===== src/rtl/inst_queue.sv =====
// Two-wide in / two-wide out instruction queue: circular buffer with
// first-word-fall-through read lanes, occupancy counter and status flags.
module inst_queue #(
  parameter int DATA_W    = 64,
  parameter int DEPTH     = 16,
  parameter int LOG_DEPTH = 4,
  parameter int NF_SLACK  = 4
) (
  input  logic                 clk,
  input  logic                 rst,
  input  logic                 flush,
  input  logic                 in_valid,
  input  logic [1:0]           in_cnt,
  input  logic [DATA_W-1:0]    in_data0,
  input  logic [DATA_W-1:0]    in_data1,
  output logic                 in_ready,
  output logic [DATA_W-1:0]    out_data0,
  output logic [DATA_W-1:0]    out_data1,
  output logic                 out_vld0,
  output logic                 out_vld1,
  input  logic [1:0]           pop_cnt,
  output logic [LOG_DEPTH:0]   count,
  output logic                 empty,
  output logic                 nearly_full
);

  localparam logic [LOG_DEPTH:0]   ZERO_CNT = {(LOG_DEPTH+1){1'b0}};
  localparam logic [LOG_DEPTH:0]   TWO_CNT  = {{(LOG_DEPTH-1){1'b0}}, 2'd2};
  localparam logic [LOG_DEPTH-1:0] ZERO_PTR = {LOG_DEPTH{1'b0}};
  localparam logic [LOG_DEPTH-1:0] ONE_PTR  = {{(LOG_DEPTH-1){1'b0}}, 1'b1};

  logic [DATA_W-1:0]    mem [DEPTH];
  logic [LOG_DEPTH-1:0] rptr_r;
  logic [LOG_DEPTH-1:0] wptr_r;
  logic [LOG_DEPTH-1:0] rptr_p1_s;
  logic [LOG_DEPTH-1:0] wptr_p1_s;
  logic [LOG_DEPTH:0]   count_r;
  logic [LOG_DEPTH:0]   count_next_s;
  logic [1:0]           in_cnt_s;
  logic [1:0]           pop_req_s;
  logic [1:0]           push_n_s;
  logic [1:0]           pop_n_s;
  logic                 in_ready_r;
  logic                 empty_r;
  logic                 nf_r;
  logic                 vld0_r;
  logic                 vld1_r;

  function automatic logic ready_of(input logic [LOG_DEPTH:0] c);
    return int'(c) <= (DEPTH - 32'sd2);
  endfunction

  function automatic logic nf_of(input logic [LOG_DEPTH:0] c);
    return (DEPTH - int'(c)) <= NF_SLACK;
  endfunction

  assign rptr_p1_s = rptr_r + ONE_PTR;
  assign wptr_p1_s = wptr_r + ONE_PTR;

  // Clip request widths to the two physical lanes.
  always_comb begin
    case (in_cnt)
      2'd3:    in_cnt_s = 2'd2;
      default: in_cnt_s = in_cnt;
    endcase
    case (pop_cnt)
      2'd3:    pop_req_s = 2'd2;
      default: pop_req_s = pop_cnt;
    endcase
  end

  // Accepted push/pop amounts; pops never exceed occupancy.
  always_comb begin
    if (in_valid && in_ready_r && !flush) begin
      push_n_s = in_cnt_s;
    end else begin
      push_n_s = 2'd0;
    end
    if (flush) begin
      pop_n_s = 2'd0;
    end else if ({{(LOG_DEPTH-1){1'b0}}, pop_req_s} > count_r) begin
      pop_n_s = count_r[1:0];
    end else begin
      pop_n_s = pop_req_s;
    end
  end

  // Next occupancy; flush empties the queue regardless of traffic.
  always_comb begin
    if (flush) begin
      count_next_s = ZERO_CNT;
    end else begin
      count_next_s = count_r + {{(LOG_DEPTH-1){1'b0}}, push_n_s}
                             - {{(LOG_DEPTH-1){1'b0}}, pop_n_s};
    end
  end

  // Pointers, occupancy and flags registered from the next occupancy.
  always_ff @(posedge clk) begin
    if (rst) begin
      rptr_r     <= ZERO_PTR;
      wptr_r     <= ZERO_PTR;
      count_r    <= ZERO_CNT;
      in_ready_r <= 1'b1;
      empty_r    <= 1'b1;
      nf_r       <= nf_of(ZERO_CNT);
      vld0_r     <= 1'b0;
      vld1_r     <= 1'b0;
    end else begin
      if (flush) begin
        rptr_r <= ZERO_PTR;
        wptr_r <= ZERO_PTR;
      end else begin
        rptr_r <= rptr_r + {{(LOG_DEPTH-2){1'b0}}, pop_n_s};
        wptr_r <= wptr_r + {{(LOG_DEPTH-2){1'b0}}, push_n_s};
      end
      count_r    <= count_next_s;
      in_ready_r <= ready_of(count_next_s);
      empty_r    <= (count_next_s == ZERO_CNT);
      nf_r       <= nf_of(count_next_s);
      vld0_r     <= (count_next_s != ZERO_CNT);
      vld1_r     <= (count_next_s >= TWO_CNT);
    end
  end

  // Storage has no reset; nothing reads an entry before it is written.
  always_ff @(posedge clk) begin
    if (!rst && push_n_s != 2'd0) begin
      mem[wptr_r] <= in_data0;
    end
    if (!rst && push_n_s == 2'd2) begin
      mem[wptr_p1_s] <= in_data1;
    end
  end

  assign out_data0   = vld0_r ? mem[rptr_r]    : {DATA_W{1'b0}};
  assign out_data1   = vld1_r ? mem[rptr_p1_s] : {DATA_W{1'b0}};
  assign out_vld0    = vld0_r;
  assign out_vld1    = vld1_r;
  assign in_ready    = in_ready_r;
  assign count       = count_r;
  assign empty       = empty_r;
  assign nearly_full = nf_r;

  inst_queue_chk #(
    .DEPTH     (DEPTH),
    .LOG_DEPTH (LOG_DEPTH)
  ) u_chk (
    .clk      (clk),
    .rst      (rst),
    .count    (count_r),
    .in_ready (in_ready_r)
  );

endmodule

module inst_queue_chk #(
  parameter int DEPTH     = 16,
  parameter int LOG_DEPTH = 4
) (
  input logic                 clk,
  input logic                 rst,
  input logic [LOG_DEPTH:0]   count,
  input logic                 in_ready
);

  localparam logic [LOG_DEPTH:0] FULL_CNT = DEPTH[LOG_DEPTH:0];

  a_full_not_ready: assert property (@(posedge clk) disable iff (rst)
    (count == FULL_CNT) |-> !in_ready);

  a_no_overflow: assert property (@(posedge clk) disable iff (rst)
    count <= FULL_CNT);

endmodule


===== config.mk =====
export PLATFORM = ihp-sg13g2
export DESIGN_NAME = inst_queue
export DESIGN_NICKNAME = d
export VERILOG_FILES = /design/src/rtl/inst_queue.sv
export SDC_FILE = /design/constraint.sdc
export NUM_CORES = 2
export LEC_CHECK = 0
export BUFFER_PORTS_ARGS = -buffer_cell sg13g2_buf_4
export CORE_ASPECT_RATIO = 0.75
export CORE_MARGIN = 22
export CORE_UTILIZATION = 65
export DETAILED_ROUTE_END_ITERATION = 16
export PLACE_DENSITY = 0.86
export SLEW_MARGIN = 20
export SYNTH_ARGS = -nofsm -noshare
export SYNTH_HDL_FRONTEND = slang
export SYNTH_HIERARCHICAL = 1
export SYNTH_SLANG_ARGS = --single-unit

===== constraint.sdc =====
create_clock -name clk -period 4.9 [get_ports clk]
set_input_delay 0.98 -clock clk [delete_from_list [all_inputs] [get_ports clk]]
set_output_delay 0.98 -clock clk [all_outputs]
set_load 0.1 [all_outputs]

Yosys cells after proc, flatten, opt, wreduce, memory -nomap -nowiden
Memories as Yosys holds them, arrays and structs flattened. A register that Yosys moved wholly into a read port is not among the register bits. Cells that the tools add are included.

Register bits after elaboration: 18. Memories: 1. RAM bits: 1024. Word-level logic and storage cells: 46.

Memories: mem (words 16, bits a word 64, read ports 2, clocked after Yosys merged registers in 1, wr ports 2, RTL line 32) `logic [DATA_W-1:0] mem [DEPTH];`.

Magnitude comparators: 4. Reductions and logical operators: 10. Multiplexer cells: 13. Eq/ne operators: 3. Add/subtract/negate cells: 7.

Operators by type and width (number): 64-bit 2-to-1 mux (2); 2-bit 2-to-1 mux (5); 4-bit by 1-bit adder with 4-bit output, second input constant (2); 4-bit by 2-bit adder with 4-bit output (2); 2-bit == test, second input constant (3); 6-bit by 4-bit <= comparator with 1-bit output, second input constant (1); 5-bit by 5-bit subtractor with 6-bit output, first input constant (1); 5-bit by 2-bit adder with 5-bit output (1); 5-bit by 2-bit greater-or-equal comparator with 1-bit output, second input constant (1); 2-bit by 5-bit > comparator with 1-bit output (1); 5-bit by 4-bit <= comparator with 1-bit output, second input constant (1); 5-bit logical NOT (1); 5-bit 2-to-1 mux (1); 5-bit nonzero test (1); 5-bit by 2-bit subtractor with 5-bit output (1); 1-bit logical AND (4); 1-bit 2-to-1 mux (4); 4-bit 2-to-1 mux (1); 1-bit logical NOT (2); 2-bit nonzero test (1); 2-bit OR reduction (1).

Longest topological paths before layout
Depth after elaboration: 9. Gate-level depth with buffers: 15. Gate-level depth less buffers: 8.

Worst setup path after synthesis
Ideal clock, no wire load.

Path type: register -> output. Start point: register rptr_r[1] (netlist name). End point: output out_data0[36]. Stages on the path, launching flop included: 9. Slack: 1.909 ns. Required time: 3.920 ns. Arrival: 2.011 ns. Path buffers: 4. Cell sequence: dfrbpq_1 -> buf_8 -> buf_2 -> buf_1 -> buf_1 -> mux2_1 -> mux4_1 -> nor2_1 -> nor3_1.

RTL lines: end: declaration (RTL line 17) `output logic [DATA_W-1:0] out_data0,`.

Worst setup path after layout
Start point: register rptr_r[1]. End point: output out_data1[61].

Word-level cells in the longest chain between the ends: 3.

Ends and longest elaborated chain: start: declaration (RTL line 33) `logic [LOG_DEPTH-1:0] rptr_r;`; start signal: assignment (RTL line 114) `rptr_r <= rptr_r + {{(LOG_DEPTH-2){1'b0}}, pop_n_s};`; 4-bit by 1-bit adder with 4-bit output (RTL line 57) `assign rptr_p1_s = rptr_r + ONE_PTR;`; memory 16 x 64 bit; 64-bit 2-to-1 mux (RTL line 137) `assign out_data1 = vld1_r ? mem[rptr_p1_s] : {DATA_W{1'b0}};`; end: declaration (RTL line 18) `output logic [DATA_W-1:0] out_data1,`.

No other way between the ends.

==> run_results.csv <==
group,metric,value,unit
sta,grt_setup_unrepaired,"no",
clocking,postCtsSetupRepairBufs,0,
drt,drt_iter0_markers,6116,
drt,wl,327000,um
sta,tightest_slew,1.39,ns
floorplan,taps,0,
yosys,avgSynthCellArea,16.2,um^2
sta,period_needed,4.34,ns
yosys,yosysSeqAreaShare,41.9,%
critical_path,r2r_cells,13,
clocking,cts_hold_buf,0,
global_routing,grt_pass1_wl,480000,um
clocking,ctsResizeCount,0,
drt,drc,0,
sta,timing.hold.ws,0.286,ns
floorplan,fp.dieH,419,um
clocking,path_clk_slew,0.03,ns
layout,final_core_util,75.4,%
yosys,postSynthCellCount,7548,
drt,metal4_length,37000,um
placement,hpwl,250000,um
clocking,cts_tree,"built",
clocking,clk_latency,0.42,ns
yosys,yosys.area.top_type_share,41.9,%
layout,drive_above_1_share,5.77,%
clocking,root_buffer,"buf_16",
min_path,min_path_type,"reg -> reg",
yosys,synth.largest_area_cell,"dfrbpq_1",
yosys,synth.most_common_cell,"a21oi_1",
job,maxCapViolCount,0,
sta,drv_slew,0,
yosys,netlist_top_cells_count,"1132 x a21oi_1, 1049 x nand2_1, 1042 x dfrbpq_1, 717 x o21ai_1, 623 x mux2_1",
sta,slew_headroom,44.6,%
sta,setup_viol,0,
floorplan,fp.dieW,544,um
drt,wl_metal3,142000,um
floorplan,initial_utilization,65.2,%
clocking,cts_buffers,180,
floorplan,die_area,0.228,mm^2
floorplan,io_pins,274,
yosys,synth.distinct_cells,44,
floorplan,design.core.area,0.187,mm^2
critical_path,r2r_end,"mem[2][15]",
critical_path,cp.required,3.92,ns
placement,place_area,0.133,mm^2
floorplan,rows,99,
outcome,outcome,"finished, violations left",
global_routing,antenna_found_initial,0,
placement,gp_congestion,0.513,
power,ir_drop,9370,uV
drt,viasPerCell,6.93,
critical_path,cp_max_fo,8,
sta,fin_tns_setup,0,ns
layout,num-nets-final,9389,
sta,drv_fanout,1,
layout,filler_cell_count,7578,
power,total_power,23800,uW
critical_path,crit_start,"rptr_r[1]",
sta,hold_violations,0,
layout,area_growth,15.6,%
drt,post_drt_wl_per_cell,35.3,um
critical_path,ff2ff_setup_slack,1.77,ns
critical_path,path_class,"reg -> out",
sta,fin_crit_sh,88.5,%
power,leakage,3.89,uW
drt,num_vias,64200,
global_routing,overflow,0,
critical_path,end_kind,"output port",
yosys,synth_seq_cells,1042,
critical_path,crit_end,"out_data1[61]",
critical_path,reg2reg_from,"wptr_r[0]",
global_routing,grt_use_total,17.8,%
placement,portBuffers,273,
drt,drt-metal2-wl,146000,um
drt,ant_nets,0,
yosys,netlist_area,0.122,mm^2
yosys,yosys_warnings,3,
yosys,synth_top_flop_cell,"dfrbpq_1",
sta,fin_worst_skew,0.0214,ns
outcome,violations,"max-fanout violations",
global_routing,grt_max_degree,17,
power,p_per_area,169,mW/mm^2
critical_path,start_kind,"register",
sta,fmax,231,MHz
clocking,clock_sinks,1042,
clocking,cts_htree_levels,5,
layout,stdcell_area,0.141,mm^2
global_routing,grt_pass1_vias,60100,
drt,firstDrtPassIters,5,
critical_path,crit_arrival,3.36,ns
yosys,synth_area_leaders,"dfrbpq_1 42%, mux2_1 9.3%, a21oi_1 8.4%",
clocking,cts_buffer_depth,4,
## power breakdown
part | total (uW) | internal [uW] | switching, uW
sequential | 12200 | 11900 | 207
combinational | 3390 | 1310 | 2080
clock | 8260 | 5470 | 2790
## per-layer routing
| layer | track usage, % | vias to the layer above | share of wire [%] |
|---|---|---|---|
| Metal5 | 0.0147 | - | 0.33 |
| Metal4 | 2.04 | 142 | 11 |
| Metal3 | 28.1 | 4810 | 44 |
| Metal2 | 42.8 | 29800 | 45 |
| Metal1 | - | 29400 | - |
## cells by family after synthesis
logic type                count (synthesis)  share of synthesized area [%]
AOI/OAI and AO/OA                      2136                           16.4
xor gates and xnor gates                 20                          0.238
buffers and inverters                  1092                           8.32
DFF                                    1042                           41.9
muxes                                   887                           17.5
other                                     1                        0.00595
and+or+nand+nor                        2370                           15.7
## state kept, by name, summed over array words and instances (netlist names)
signal and count:
rptr_r 4, empty 1, wptr_r 4, mem 1024, nearly_full 1, count 5
out_vld0 1, out_vld1 1, in_ready 1
## how the worst min path moves through the flow
stage	start	endpoint	depth (start not counted)
3_5_place_dp	mem[11][32]	mem[11][32]	2
4_1_cts	mem[11][1]	mem[11][1]	2
6_report	mem[9][36]	mem[9][36]	2
2_1_floorplan	mem[11][0]	mem[11][0]	2
5_1_grt	mem[1][21]	mem[1][21]	2
3_3_place_gp	mem[11][49]	mem[11][49]	2
## cell usage in the layout, fill, tap and decap left out, types with 2 or more instances in the layout
cell type	Yosys	routed
or3_1	2	2
buf_8	55	3
nand2b_2	2	2
xnor2_1	17	17
inv_1	149	149
mux4_1	263	263
a221oi_1	15	15
nor3_1	17	17
nand3b_1	3	3
buf_2	264	45
nand3_1	5	5
nand2_1	1049	1049
buf_4	138	280
tiehi	1	1042
or2_1	5	5
buf_16	3	184
nor2b_2	2	2
nand2b_1	60	60
a22oi_1	263	263
o21ai_1	717	717
a21oi_1	1132	1132
nor2b_1	314	314
nor2_2	2	2
or4_1	4	4
and3_1	2	2
nor4_1	5	5
nor2_1	331	331
nand4_1	4	4
nor3_2	5	5
buf_1	482	1096
xor2_1	3	3
a21oi_2	3	3
dfrbpq_1	1042	1042
nor4_2	2	2
mux2_1	623	623
and2_1	552	552
a21o_1	5	5
## layout make-up
class / count / area, um^2 / area share, %
Antenna cell: 1 / 5.44 / 0.00386
Clock buffer: 184 / 8350 / 5.92
Inverter: 150 / 818 / 0.580
Multi-Input combinational cell: 5413 / 60800 / 43.1
Sequential cell: 1042 / 51000 / 36.2
Tie cell: 1042 / 7560 / 5.36
Timing Repair Buffer: 1424 / 12500 / 8.86
## critical path, cell delays in order (launching register included)
cell and delay (ns):
dfrbpq_1 0.26, buf_1 0.23, buf_1 0.22, buf_1 0.20, buf_1 0.21, buf_1 0.22, buf_1 0.22, buf_1 0.24
buf_1 0.19, buf_1 0.20, mux2_1 0.21, mux4_1 0.20, mux2_1 0.13, and2_1 0.09, buf_4 0.14
## per-stage QoR
step	worst slack, ns	instances
CTS	0.589	9255
detailed placement	1.13	9071
finish	0.563	9256
floorplan	1.91	8589
global placement	1.18	9071
global route	0.318	9255
(Power assumes the default switching activity.)
